==> config.mk <==
export PLATFORM = ihp-sg13g2
export DESIGN_NAME = uart_tx_arbiter
export DESIGN_NICKNAME = d
export VERILOG_FILES = /design/src/rtl/uart_tx_arbiter_pkg.sv /design/src/rtl/uart_tx_arbiter_rr_pick.sv /design/src/rtl/uart_tx_arbiter.sv
export SDC_FILE = /design/constraint.sdc
export NUM_CORES = 1
export LEC_CHECK = 0
export ABC_AREA = 1
export BUFFER_PORTS_ARGS = -buffer_cell sg13g2_buf_4
export CAP_MARGIN = 20
export CORE_ASPECT_RATIO = 1.1
export CORE_MARGIN = 25
export CORE_UTILIZATION = 49
export CTS_BUF_LIST = sg13g2_buf_2
export CTS_CLUSTER_DIAMETER = 100
export DETAILED_ROUTE_END_ITERATION = 16
export PLACE_DENSITY = 0.76
export SYNTH_ARGS = -nofsm -noshare
export SYNTH_HDL_FRONTEND = slang
export SYNTH_SLANG_ARGS = --single-unit
==> constraint.sdc <==
create_clock -name clk -period 1.5 [get_ports clk]
set_clock_uncertainty 0.15 [all_clocks]
set_input_delay 0.3 -clock clk [delete_from_list [all_inputs] [get_ports clk]]
set_output_delay 0.3 -clock clk [all_outputs]
set_load 0.05 [all_outputs]
==> src/rtl/uart_tx_arbiter_pkg.sv <==
// Shared types and helpers for the UART transmit arbiter slice.
package uart_tx_arbiter_pkg;

  localparam int DEFAULT_DATA_W = 8;

  typedef enum logic [2:0] {
    ST_IDLE      = 3'd0,
    ST_LAUNCH    = 3'd1,
    ST_WAIT_BUSY = 3'd2,
    ST_WAIT_DONE = 3'd3,
    ST_ACK       = 3'd4
  } arb_state_e;

  // Width needed to index 'value' items; never narrower than one bit.
  function automatic int clog2(input int value);
    int result;
    result = 1;
    for (int i = 1; i < 31; i++) begin
      if ((1 << i) < value) begin
        result = i + 1;
      end
    end
    return result;
  endfunction

endpackage

==> src/rtl/uart_tx_arbiter_rr_pick.sv <==
// Combinational round-robin picker: first set request at or above the pointer, wrapping.
module uart_tx_arbiter_rr_pick
  import uart_tx_arbiter_pkg::*;
#(
  parameter int NUM_REQ = 4,
  parameter int IDX_W   = clog2(NUM_REQ)
) (
  input  logic [NUM_REQ-1:0] req_i,
  input  logic [IDX_W-1:0]   ptr_i,
  output logic               valid_o,
  output logic [IDX_W-1:0]   winner_o
);

  localparam logic [IDX_W-1:0] IDX_LAST = IDX_W'(NUM_REQ - 1);

  // Walk the requesters starting at the pointer; wrap by compare so odd counts work.
  always_comb begin
    logic [IDX_W-1:0] idx;
    valid_o  = 1'b0;
    winner_o = '0;
    idx      = ptr_i;
    for (int k = 0; k < NUM_REQ; k++) begin
      if (!valid_o && req_i[idx]) begin
        valid_o  = 1'b1;
        winner_o = idx;
      end
      idx = (idx == IDX_LAST) ? '0 : idx + IDX_W'(1);
    end
  end

endmodule

==> src/rtl/uart_tx_arbiter.sv <==
// Shares one UART transmitter among NUM_REQ byte sources with round-robin arbitration.
// A grant latches the byte, pulses tx_start, waits for the frame (or a start timeout),
// then acks the source and moves the rotation pointer past it.
module uart_tx_arbiter
  import uart_tx_arbiter_pkg::*;
#(
  parameter int NUM_REQ       = 4,
  parameter int DATA_W        = DEFAULT_DATA_W,
  parameter int START_TIMEOUT = 16
) (
  input  logic                        clk,
  input  logic                        rst,
  input  logic [NUM_REQ-1:0]          req,
  input  logic [NUM_REQ*DATA_W-1:0]   req_data,
  output logic [NUM_REQ-1:0]          ack,
  output logic                        tx_err,
  output logic                        tx_start,
  output logic [DATA_W-1:0]           tx_data,
  input  logic                        tx_busy,
  output logic [clog2(NUM_REQ)-1:0]   grant_id,
  output logic                        arb_busy
);

  localparam int IDX_W = clog2(NUM_REQ);
  localparam int CNT_W = clog2(START_TIMEOUT);
  localparam logic [IDX_W-1:0] IDX_LAST  = IDX_W'(NUM_REQ - 1);
  localparam logic [CNT_W-1:0] CNT_LIMIT = CNT_W'(START_TIMEOUT - 2);

  arb_state_e          state_q, state_d;
  logic [IDX_W-1:0]    ptr_q, ptr_d;
  logic [IDX_W-1:0]    grantId_q, grantId_d;
  logic [CNT_W-1:0]    startCnt_q, startCnt_d;
  logic                drop_q, drop_d;
  logic [DATA_W-1:0]   txData_q, txData_d;
  logic [NUM_REQ-1:0]  ack_q, ack_d;
  logic                txErr_q, txErr_d;
  logic                txStart_q, txStart_d;
  logic                arbBusy_q, arbBusy_d;

  logic                pickValid;
  logic [IDX_W-1:0]    pickIdx;

  uart_tx_arbiter_rr_pick #(
    .NUM_REQ (NUM_REQ),
    .IDX_W   (IDX_W)
  ) u_pick (
    .req_i    (req),
    .ptr_i    (ptr_q),
    .valid_o  (pickValid),
    .winner_o (pickIdx)
  );

  // Next-state logic; outputs are derived from the state being entered so they register cleanly.
  always_comb begin
    state_d    = state_q;
    ptr_d      = ptr_q;
    grantId_d  = grantId_q;
    startCnt_d = startCnt_q;
    drop_d     = drop_q;
    txData_d   = txData_q;

    unique case (state_q)
      ST_IDLE: begin
        if (pickValid && !tx_busy) begin
          grantId_d = pickIdx;
          for (int i = 0; i < NUM_REQ; i++) begin
            if (pickIdx == IDX_W'(i)) begin
              txData_d = req_data[i*DATA_W +: DATA_W];
            end
          end
          state_d = ST_LAUNCH;
        end
      end
      ST_LAUNCH: begin
        startCnt_d = '0;
        state_d    = ST_WAIT_BUSY;
      end
      ST_WAIT_BUSY: begin
        if (tx_busy) begin
          state_d = ST_WAIT_DONE;
        end else begin
          startCnt_d = startCnt_q + CNT_W'(1);
          if (startCnt_q == CNT_LIMIT) begin
            drop_d  = 1'b1;
            state_d = ST_ACK;
          end
        end
      end
      ST_WAIT_DONE: begin
        if (!tx_busy) begin
          state_d = ST_ACK;
        end
      end
      ST_ACK: begin
        ptr_d   = (grantId_q == IDX_LAST) ? '0 : grantId_q + IDX_W'(1);
        drop_d  = 1'b0;
        state_d = ST_IDLE;
      end
      default: begin
        state_d = ST_IDLE;
      end
    endcase

    txStart_d = (state_d == ST_LAUNCH);
    arbBusy_d = (state_d != ST_IDLE);
    txErr_d   = (state_d == ST_ACK) && drop_d;
    for (int i = 0; i < NUM_REQ; i++) begin
      ack_d[i] = (state_d == ST_ACK) && (grantId_d == IDX_W'(i));
    end
  end

  // FSM state, rotation pointer, timeout counter and drop flag.
  always_ff @(posedge clk or posedge rst) begin
    if (rst) begin
      state_q    <= ST_IDLE;
      ptr_q      <= '0;
      grantId_q  <= '0;
      startCnt_q <= '0;
      drop_q     <= 1'b0;
    end else begin
      state_q    <= state_d;
      ptr_q      <= ptr_d;
      grantId_q  <= grantId_d;
      startCnt_q <= startCnt_d;
      drop_q     <= drop_d;
    end
  end

  // Registered outputs and the latched byte.
  always_ff @(posedge clk or posedge rst) begin
    if (rst) begin
      txData_q  <= '0;
      ack_q     <= '0;
      txErr_q   <= 1'b0;
      txStart_q <= 1'b0;
      arbBusy_q <= 1'b0;
    end else begin
      txData_q  <= txData_d;
      ack_q     <= ack_d;
      txErr_q   <= txErr_d;
      txStart_q <= txStart_d;
      arbBusy_q <= arbBusy_d;
    end
  end

  assign ack      = ack_q;
  assign tx_err   = txErr_q;
  assign tx_start = txStart_q;
  assign tx_data  = txData_q;
  assign grant_id = grantId_q;
  assign arb_busy = arbBusy_q;

endmodule
Word level (Yosys, flattened, before mapping)
Cells that the tools add are included.
{ "totals": {"output_inout_bits": 17, "elab_cells": 94, "reg_bits": 27} }
{ "op_classes": {"order_cmp": 4, "eq_ne": 18, "n_reduce_logical": 21, "mux": 36, "addsub": 5} }
{ "ops": {"columns": ["cell", "n"], "rows": [
  ["two-way mux 8 bit", 4],
  ["two-way mux 2 bit", 10],
  ["equality test 2 bit (second input constant)", 8],
  ["< comparator 2 x 3 -> 1 bit (second input constant)", 4],
  ["two-way mux 3 bit", 4],
  ["one-hot mux 3 bit (4 select lines)", 1],
  ["two-way mux 1 bit", 10],
  ["logical AND 1 bit", 9],
  ["adder 2 x 1 -> 2 bit (second input constant)", 4],
  ["binary-select mux 1 bit (select 2 bit)", 4],
  ["one-hot mux 4 bit (2 select lines)", 1],
  ["equality test 3 x 1 -> 1 bit (second input constant)", 2],
  ["equality test 3 x 2 -> 1 bit (second input constant)", 2],
  ["equality test 3 bit (second input constant)", 2],
  ["adder 4 x 1 -> 4 bit (second input constant)", 1],
  ["equality test 2 x 1 -> 1 bit (second input constant)", 2],
  ["equality test 4 bit (second input constant)", 1],
  ["logical NOT 1 bit", 4],
  ["logical NOT 2 bit", 2],
  ["two-way mux 4 bit", 1],
  ["nonzero test 4 bit", 1],
  ["logical NOT 3 bit", 1],
  ["AND reduction 3 bit", 1],
  ["nonzero test 3 bit", 1],
  ["4 further kinds", 4]
]} }

Logic depth before layout (Yosys ltp)
Gate-level depths: netlist of the first run.
{ "depth": {"word_depth": 17, "depth_mapped": 15} }

Cells and area by module
Synthesis of the first run repeated with hierarchy kept, for this count alone.
{ "unflattened": {"hier_cells": 218, "area_unflattened_um2": 2982.8} }
{ "by_module_without_submodules": {"columns": ["mod", "n_inst", "seq_area_each_um2", "cells_per_inst", "area_each_um2"], "rows": [
  ["uart_tx_arbiter", 1, 1322.7, 167, 2509.3],
  ["uart_tx_arbiter_rr_pick", 1, 0.0, 51, 473.5]
]} }

Least setup slack after synthesis of the first run
Ideal clock, no wire load.
{ "synth_timing": {"kind": "register to register", "startpoint": "register ptr_q[0]", "endpoint": "register txData_q[1] (netlist: tx_data[1])", "slack_ns": 0.096, "t_required_ns": 1.230, "path_buffers": 2, "period_less_slack_ns": 1.404, "path_stages_with_launch": 15, "setup_ns": 0.120, "arrival_ns": 1.134, "path_cell_list": "dfrbpq_1 -> buf_8 -> xor2_1 -> nand2_2 -> nand2_2 -> nor2_2 -> nand2_2 -> nand3_1 -> buf_4 -> nor3_2 -> nor2_1 -> nand2_1 -> nand2_1 -> nand2_1 -> nand2_1"} }
{ "synth_between": {"elab_chain_cells": 16} }
{ "synth_lines": {"columns": ["element", "line_no", "rtl"], "rows": [
  ["from (decl)", "uart_tx_arbiter.sv:30", "logic [IDX_W-1:0] ptr_q, ptr_d;"],
  ["from (signal assigned)", "uart_tx_arbiter.sv:122", "ptr_q <= ptr_d;"],
  ["branches (longest 16 deep; another with adder 2 x 1 -> 2 bit)", null, null],
  ["to (signal assigned)", "uart_tx_arbiter.sv:138", "txData_q <= txData_d;"],
  ["to (decl)", "uart_tx_arbiter.sv:34", "logic [DATA_W-1:0] txData_q, txData_d;"]
]} }
Several ways; the timed one is not identified. The select of a mux whose other input is x is not followed.
A chain may end at the register's enable or synchronous reset.

Final worst setup path of the first run
{ "layout_timing": {"startpoint": "register ptr_q[0]", "endpoint": "register txData_q[0] (netlist: tx_data[0])"} }
Same word-level chain as after synthesis.

==> results of run 1 <==
[Yosys cell counts, drive strengths merged]
cell type	instances
nand2	81
inv	40
nor2	29
dfrbpq	27
a21oi	16
o21ai	16
nand3	12
nor3	6
buf	5
nand2b	5
nor2b	4
nand3b	2
xnor2	2
a21o	1
nand4	1
nor4	1
xor2	1
[flip-flops by register name, summed over array words and instances, names as in the netlist]
signal      flops
tx_err          1
ack             4
arb_busy        1
state_q         3
ptr_q           2
startCnt_q      4
drop_q          1
tx_data         8
grant_id        2
tx_start        1
[through the flow]
step           TNS (ps)  hold slack [ps]  power (uW)  utilization
2_1_floorplan         0              124        3000            -
3_3_place_gp       -488              135        3640        0.681
3_5_place_dp       -664              140        3650        0.681
4_1_cts            -151              150        3960        0.702
5_1_grt           -1890              144        4410        0.718
6_report           -241              157        4090        0.718
[cell type report]
| type | instances | area share |
|---|---|---|
| multi-input cells | 177 | 0.371 |
| flip-flops and latches | 27 | 0.308 |
| repair buffers | 87 | 0.256 |
| inverters | 40 | 0.0532 |
| clock buffers | 5 | 0.0106 |
| clock inverters | 1 | 0.00127 |
[power by group through the flow]
| stage | sequential [uW] | combinational (uW) | clock [uW] |
|---|---|---|---|
| after global placement | 1470 | 2170 | 0 |
| final | 1460 | 2420 | 203 |
| after floorplan | 1710 | 1290 | 0 |
| after global routing | 1490 | 2680 | 235 |
| after detailed placement | 1480 | 2180 | 0 |
| after CTS | 1460 | 2290 | 210 |
[worst paths after layout]
check                         endpoint  cells after the start  slack, ps  startpoint
max in group asynchronous   tx_data[2]                      3        640         rst
max                         tx_data[0]                     13        -50    ptr_q[0]
min in group asynchronous  grant_id[1]                      2        260         rst
min                         state_q[0]                      3        160     tx_busy
max reg2reg                 tx_data[0]                     13        -50    ptr_q[0]
min reg2reg                 tx_data[2]                      2        160  tx_data[2]
[worst max-delay path, stage by stage, from the launching register on]
cell      delay, ps
dfrbpq_2        250
buf_8            90
xnor2_1         110
nand2_2          70
nand2_2          70
nor2_2           60
nand2_2          40
nor2b_2         160
nand2_2         150
nand2_2          50
nand3_1          90
nand2_1          60
nand2_1          50
nand2_1          40
[kinds of logic after synthesis]
logic type / count (synthesis)
XOR/XNOR: 3
AO/OA/AOI/OAI: 33
AND/OR/NAND/NOR: 141
buffers and inverters: 45
flip-flops: 27
[per-layer routing]
| metal | vias to the layer above | part of all wire | GRT usage |
|---|---|---|---|
| Metal1 | 967 | - | - |
| Metal5 | - | 0 | 0 |
| Metal4 | 0 | 0.0088 | 0 |
| Metal2 | 716 | 0.60 | 0.154 |
| Metal3 | 12 | 0.39 | 0.0786 |
[repair_timing]
| item | in CTS | in global routing |
|---|---|---|
| setup endpoints to repair | 11 | 13 |
| setup buffers | 2 | 5 |
| pin swaps | 7 | 12 |
| resized for setup | 15 | 13 |
[layout by cell type, fill, tap and decap left out, types with 4 or more instances in the layout]
cell	synthesis	routed
dfrbpq_1	27	26
buf_2	1	12
nor2_1	24	20
nor3_1	5	4
inv_1	37	37
nand3_1	12	12
nand2_1	73	60
a21oi_1	15	12
nand2b_1	5	4
nand2_2	8	21
buf_4	1	56
nor2_2	5	9
buf_1	1	21
a21oi_2	1	4
o21ai_1	16	16
==> metrics.yaml, run 1 <==
status: "finished with violations"
violations: "negative setup slack"
num_vias: 1695
areaGrowthSynthToFinish_pct: 37.3
die_x_um: 126
synth.distinct_cells: 27
clockRootBuffer: "buf_2"
dp_hpwl_um: 5780
ys_ff_latch: 27
cts.clk_slew.worst_paths_ps: 70
die_y_um: 134
hold_violations: 0
route.detailed.drc: 0
dpl_cell_area_mm2: 0.00408
clock_latency_ps: 200
holdBufCountCts: 0
synth_area_mm2: 0.00313
swShare: 0.415
p_int_uw: 2390
drv_cap: 0
cts.htree.levels: 2
finalSetupViolations: 9
synthCells: 249
antenna_found_initial: 0
wl_metal3_um: 2620
ys_warn_count: 1
preCtsSetupSlack_ps: -92.5
synth_nets: 288
synthSimpleGateAreaFrac: 0.367
multi_input_area_mm2: 0.00159
first_iter_violations: 101
seq_area_frac_synth: 0.423
cp_data_arrival_time_ps: 1480
grt_pass1_vias: 1739
routedWlPerCell_um: 19.9
cts_buffer_depth: 2
final_nets: 377
p_seq_frac: 0.358
synth_top_cells_by_area: "dfrbpq_1 (42%), nand2_1 (17%), inv_1 (6.4%)"
clockPowerShare: 0.050
first_pass_iters: 4
grt_max_degree: 9
fillers: 306
port_buffers: 55
synth_mux_area_frac: 0
num_antenna_cells: 0
pwr_density_cell_mw_per_mm2: 951
switching_power_uw: 1700
final_area_mm2: 0.00430
setup_ws_ps: -48.6
synth-xor-area-share: 0.0139
grt_pass1_wl_um: 10600
numClockSinks: 27
critPathCaptureType: "flop"
final_cells: 337
io-pin-count: 56
place_congestion: 0.497
vias_per_cell: 5.03
synth_top_cell_area_share: 0.423
p_leak_uw: 0.133
numCtsBuffers: 5
fmax_mhz: 646
min_period_ps: 1550
dr_wl_metal4_um: 59
worst_pin_slew_ps: 283
core_mm2: 0.00598
routed_wirelength_um: 6720
fin_crit_sh: 1.03
place_inst: 327
ant_nets: 0
cp.required_ps: 1430
maxSlewViolCount: 0
drive_gt1_frac: 0.341
seq_area_mm2: 0.00132
synth_compound_area_frac: 0.0991
startpoint_type: "flop"
hold_path.class: "primary input to flop"
start_util: 0.523
synth_comb_area_leader: "simple AND/OR/NAND/NOR gates"
avgSynthCellArea_um2: 12.6
cts_tree: "built"
p_comb_frac: 0.592
gr-total-overflow: 0
tap_cells: 0
drv_fanout: 0
maxSlewHeadroom: 0.887
gr-usage-all-layers: 0.0558
synth_top_area_cell: "dfrbpq_1"
grt_setup_unrepaired: "yes"
max-vdd-ir-drop_mv: 16.4
crit_path_max_fanout: 8
metal2_length_um: 4050
die-area_mm2: 0.0169
num_rows: 21
critPathKind: "flop to flop"
(Power assumes the default switching activity.)
==> run 2: changes to the inputs <==
Settings changed: TNS_END_PERCENT from default to 5.
==> metrics.yaml, run 2 (synthesis results as in run 1) <==
status: "finished with violations"
violations: "negative setup slack"
grt_pass1_vias: 1742
startpoint_type: "flop"
cp_data_arrival_time_ps: 1520
switching_power_uw: 1650
clockPowerShare: 0.051
crit_path_cell_trace: "buf_8 -> xnor2_1 -> nand2_1 -> nand2_2 -> nor2_2 -> nand2_2 -> nor2b_2 -> nand2_2 -> nand2_2 -> nand3_1 -> nand2_1 -> nand2_1 -> nand2_1"
cts.clk_slew.worst_paths_ps: 70
num_antenna_cells: 0
critPathTopFamily: "simple AND/OR/NAND/NOR gates"
p_leak_uw: 0.136
routed_wirelength_um: 6690
use_metal2: 0.153
grt_setup_unrepaired: "yes"
die_y_um: 134
use_metal3: 0.0791
gr-usage-all-layers: 0.0558
pwr_density_cell_mw_per_mm2: 941
fin_crit_sh: 1.06
critPathKind: "flop to flop"
vias_per_cell: 5.05
drive_gt1_frac: 0.304
first_iter_violations: 86
final_nets: 376
io-pin-count: 56
finalSetupViolations: 12
gr-total-overflow: 0
worst_pin_slew_ps: 282
route.detailed.drc: 0
drv_fanout: 0
port_buffers: 55
maxSlewHeadroom: 0.887
areaGrowthSynthToFinish_pct: 34.9
place_inst: 327
grt_busiest_layer: "Metal2"
setup_ws_ps: -84.5
worst-path-buf-inv: 1
max-vdd-ir-drop_mv: 9.53
die-area_mm2: 0.0169
maxSlewViolCount: 0
cp.required_ps: 1430
die_x_um: 126
p_comb_frac: 0.581
crit_cells: 13
largest_reg_flops: 8
num_rows: 21
fmax_mhz: 631
cts.htree.levels: 2
dp_hpwl_um: 5780
critPathCaptureType: "flop"
layout_commonest_cell: "nand2_1"
cts_tree: "built"
cts_buffer_depth: 2
numCtsBuffers: 5
final_cells: 336
holdBufCountCts: 0
rr_worst_depth: 13
antenna_found_initial: 0
slowest_stage: "dfrbpq_2"
tap_cells: 0
metal4_usage: 0
start_util: 0.523
critPathMaxStageDelay_ps: 250
grt_max_degree: 9
first_pass_iters: 4
place_congestion: 0.497
ant_nets: 0
final_area_mm2: 0.00422
numClockSinks: 27
drv_cap: 0
hold_path.class: "primary input to flop"
routedWlPerCell_um: 19.9
p_int_uw: 2320
ff2ff_setup_slack_ps: -80
min_period_ps: 1580
num_vias: 1696
final_cell_mix: "nand2_1 (64), buf_4 (56), inv_1 (38)"
grt_pass1_wl_um: 10600
clock_latency_ps: 200
p_seq_frac: 0.368
core_mm2: 0.00598
swShare: 0.416
min_path_cells: 3
dpl_cell_area_mm2: 0.00408
hold_violations: 0
crit_path_max_fanout: 8
fin_setup_tns_ps: -482
clockRootBuffer: "buf_2"
run 2: cell count changes in the layout (fill, tap and decap cells not counted), moves of 2 or more:
cell / delta
nand2_2: -4
nand2_1: +4
a21oi_1: +2
a21oi_2: -2
nor2_2: -3
nor2_1: +3
run 2: routing by layer:
layer   wire length [um]  vias up
Metal5                 4        -
Metal4                34        2
Metal3              2620       10
Metal2              4040      719
Metal1                 -      965
run 2: final timing paths:
check                              endpoint  startpoint
worst max-delay path             tx_data[0]    ptr_q[0]
worst min-delay path             state_q[1]     tx_busy
worst max register to register   tx_data[0]    ptr_q[0]
worst min register to register   tx_data[2]  tx_data[2]
max in group asynchronous        tx_data[2]         rst
min in group asynchronous       grant_id[1]         rst
run 2: final cells by class:
| class | instances | area (um^2) |
|---|---|---|
| repair buffers | 86 | 1080 |
| fillers | 310 | 1760 |
| clock inverters | 1 | 5.44 |
| flip-flops and latches | 27 | 1320 |
| inverters | 40 | 227 |
| clock buffers | 5 | 45.4 |
| multi-input cells | 177 | 1540 |
run 2: timing repair:
action | CTS | global route
setup buffers | 2 | 1
pin swaps | 6 | 6
endpoints found under the setup margin | 11 | 13
resized for setup | 11 | 4
run 2: per-stage QoR:
stage	setup slack, ps	power, uW	util	hold WS (ps)
after floorplan	96.2	3000	-	124
after global placement	-79.4	3640	0.681	135
after detailed placement	-92.5	3650	0.681	140
after CTS	-39.3	3930	0.700	150
after global routing	-216	4280	0.706	144
final	-84.5	3970	0.706	158
run 2: power by group through the flow:
stage | Combinational [uW] | Sequential [uW] | Clock (uW)
4_1_cts | 2260 | 1460 | 210
2_1_floorplan | 1290 | 1710 | 0
5_1_grt | 2560 | 1490 | 235
3_3_place_gp | 2170 | 1470 | 0
6_report | 2310 | 1460 | 201
3_5_place_dp | 2180 | 1480 | 0
run 2: worst reg2reg max path, stage by stage (launching register included):
cell and delay (ps):
dfrbpq_2 250, buf_8 90, xnor2_1 90, nand2_1 90
nand2_2 80, nor2_2 60, nand2_2 40, nor2b_2 160
nand2_2 150, nand2_2 50, nand3_1 90, nand2_1 70
nand2_1 60, nand2_1 40
==> run 3: changes to the inputs <==
==> constraint.sdc (replaced) <==
create_clock -name clk -period 1.5 [get_ports clk]
set_clock_uncertainty 0.15 [all_clocks]
set_input_delay 0.075 -clock clk [delete_from_list [all_inputs] [get_ports clk]]
set_output_delay 0.075 -clock clk [all_outputs]
set_load 0.05 [all_outputs]
==> metrics.yaml, run 3 (synthesis results as in run 1) <==
status: "finished with violations"
violations: "negative setup slack"
ant_nets: 0
maxSlewViolCount: 0
hold_violations: 0
crit_path_cell_trace: "buf_8 -> nand2_1 -> nand2_2 -> nor2_2 -> nand2_1 -> nor2_1 -> nor2b_1 -> a21oi_2 -> nand2_2 -> nand2_1 -> nand3_1 -> nand2_1 -> nand2_1 -> nand2_1"
rr_worst_depth: 14
first_iter_violations: 96
maxSlewHeadroom: 0.897
cp.required_ps: 1450
slowest_stage: "dfrbpq_2"
p_leak_uw: 0.126
routedWlPerCell_um: 22.0
cts_tree: "built"
antenna_found_initial: 0
cts.clk_slew.worst_paths_ps: 80
die_y_um: 134
drv_fanout: 0
drv_cap: 0
core_mm2: 0.00598
max-vdd-ir-drop_mv: 8.80
setup_ws_ps: -54.9
num_vias: 1824
fillers: 321
ff2ff_setup_slack_ps: -50
pwr_density_cell_mw_per_mm2: 936
rr_startpoint: "ptr_q[0]"
port_buffers: 55
final_area_mm2: 0.00442
min_period_ps: 1550
fin_crit_sh: 1.04
die_x_um: 126
critPathKind: "flop to flop"
cpMostUsedCell: "nand2_1"
clockRootBuffer: "buf_2"
crit_path_max_fanout: 8
vias_per_cell: 5.32
drive_gt1_frac: 0.315
worst_hold_slack_ps: 16.5
critPathCaptureType: "flop"
final_cell_mix: "nand2_1 (61), buf_4 (58), inv_1 (38)"
grt_pass1_wl_um: 11100
routed_wirelength_um: 7540
r2r_end: "tx_data[5]"
route.detailed.drc: 0
die-area_mm2: 0.0169
finalSetupViolations: 8
io-pin-count: 56
dp_hpwl_um: 5990
hold_path.class: "primary input to flop"
critPathMaxStageDelay_ps: 240
numClockSinks: 27
largest_reg_flops: 8
cp_data_arrival_time_ps: 1510
tap_cells: 0
cts_buffer_depth: 2
startpoint_type: "flop"
numCtsBuffers: 5
holdPathEnd: "tx_data[4]"
num_rows: 21
layout_commonest_cell: "nand2_1"
start_util: 0.523
grt_pass1_vias: 1747
grt_max_degree: 9
min_path_cells: 5
cts.htree.levels: 2
gr-total-overflow: 0
final_nets: 383
num_antenna_cells: 0
clock_latency_ps: 210
place_congestion: 0.493
first_pass_iters: 4
worst_pin_slew_ps: 259
areaGrowthSynthToFinish_pct: 41.2
gr-usage-all-layers: 0.0598
dpl_cell_area_mm2: 0.00406
hp-start: "req_data[20]"
grt_setup_unrepaired: "yes"
fmax_mhz: 643
## run 3: cell count changes in the layout (fill, tap and decap cells not counted), moves of 2 or more
| cell | delta |
|---|---|
| buf_4 | +2 |
| nand2_2 | +3 |
| nor2_2 | +2 |
| nor2_1 | -2 |
| buf_2 | -5 |
| nand2_1 | -3 |
| dlygate4sd3_1 | +10 |
## run 3: per-layer routing
layer	vias up	GRT usage	wire length [um]	part of all wire
Metal5	-	0	7	0.00093
Metal4	2	0	220	0.029
Metal3	51	0.0776	2800	0.37
Metal2	792	0.173	4510	0.60
Metal1	979	-	-	-
## run 3: metrics by stage
step                      setup TNS, ps  utilization  setup WS [ps]  total power (uW)  instances
final                              -338        0.739          -54.9              4140        343
after global routing              -1600        0.739           -165              4420        343
after CTS                         -62.5        0.720          -21.9              3990        339
after detailed placement           -361        0.678          -58.6              3680        322
after global placement             -133        0.678          -24.1              3630        322
after floorplan                       0            -           96.2              3000        249
## run 3: timing repair
| action | 4_1_cts | 5_1_grt |
|---|---|---|
| gates resized for setup | 5 | 17 |
| setup buffers | 2 | 3 |
| gates cloned | 0 | 0 |
| hold buffers | 9 | 1 |
| pin swaps | 7 | 12 |
| setup endpoints to repair | 12 | 12 |
| hold endpoints to repair | 15 | 1 |
## run 3: power by group
part	switching (uW)	internal, uW	total, uW
logic	1470	982	2450
registers	127	1340	1470
clock network	146	69.3	215
## run 3: worst max-delay path, delay by kind of cell (launching register included)
family                 cells  cell delay [ps]
and+or+nand+nor           12              860
DFF                        1              240
AOI/OAI and AO/OA          1              110
buffers and inverters      1               90
## run 3: final cells by class
class                      instances  area [um^2]  area share
timing repair buffer              93         1240       0.280
multi-input combinational        177         1580       0.357
inverter                          40          227      0.0513
clock inverter                     1         5.44     0.00123
sequential                        27         1320       0.300
clock buffer                       5         45.4      0.0103
## run 3: worst max path at each step
| stage | from | end | cells past startpoint |
|---|---|---|---|
| after floorplan | ptr_q[0] | tx_data[1] | 14 |
| after global placement | ptr_q[0] | tx_data[5] | 14 |
| after detailed placement | ptr_q[0] | tx_data[6] | 13 |
| after CTS | ptr_q[0] | tx_data[7] | 13 |
| after global routing | ptr_q[0] | tx_data[5] | 14 |
| final | ptr_q[0] | tx_data[5] | 14 |
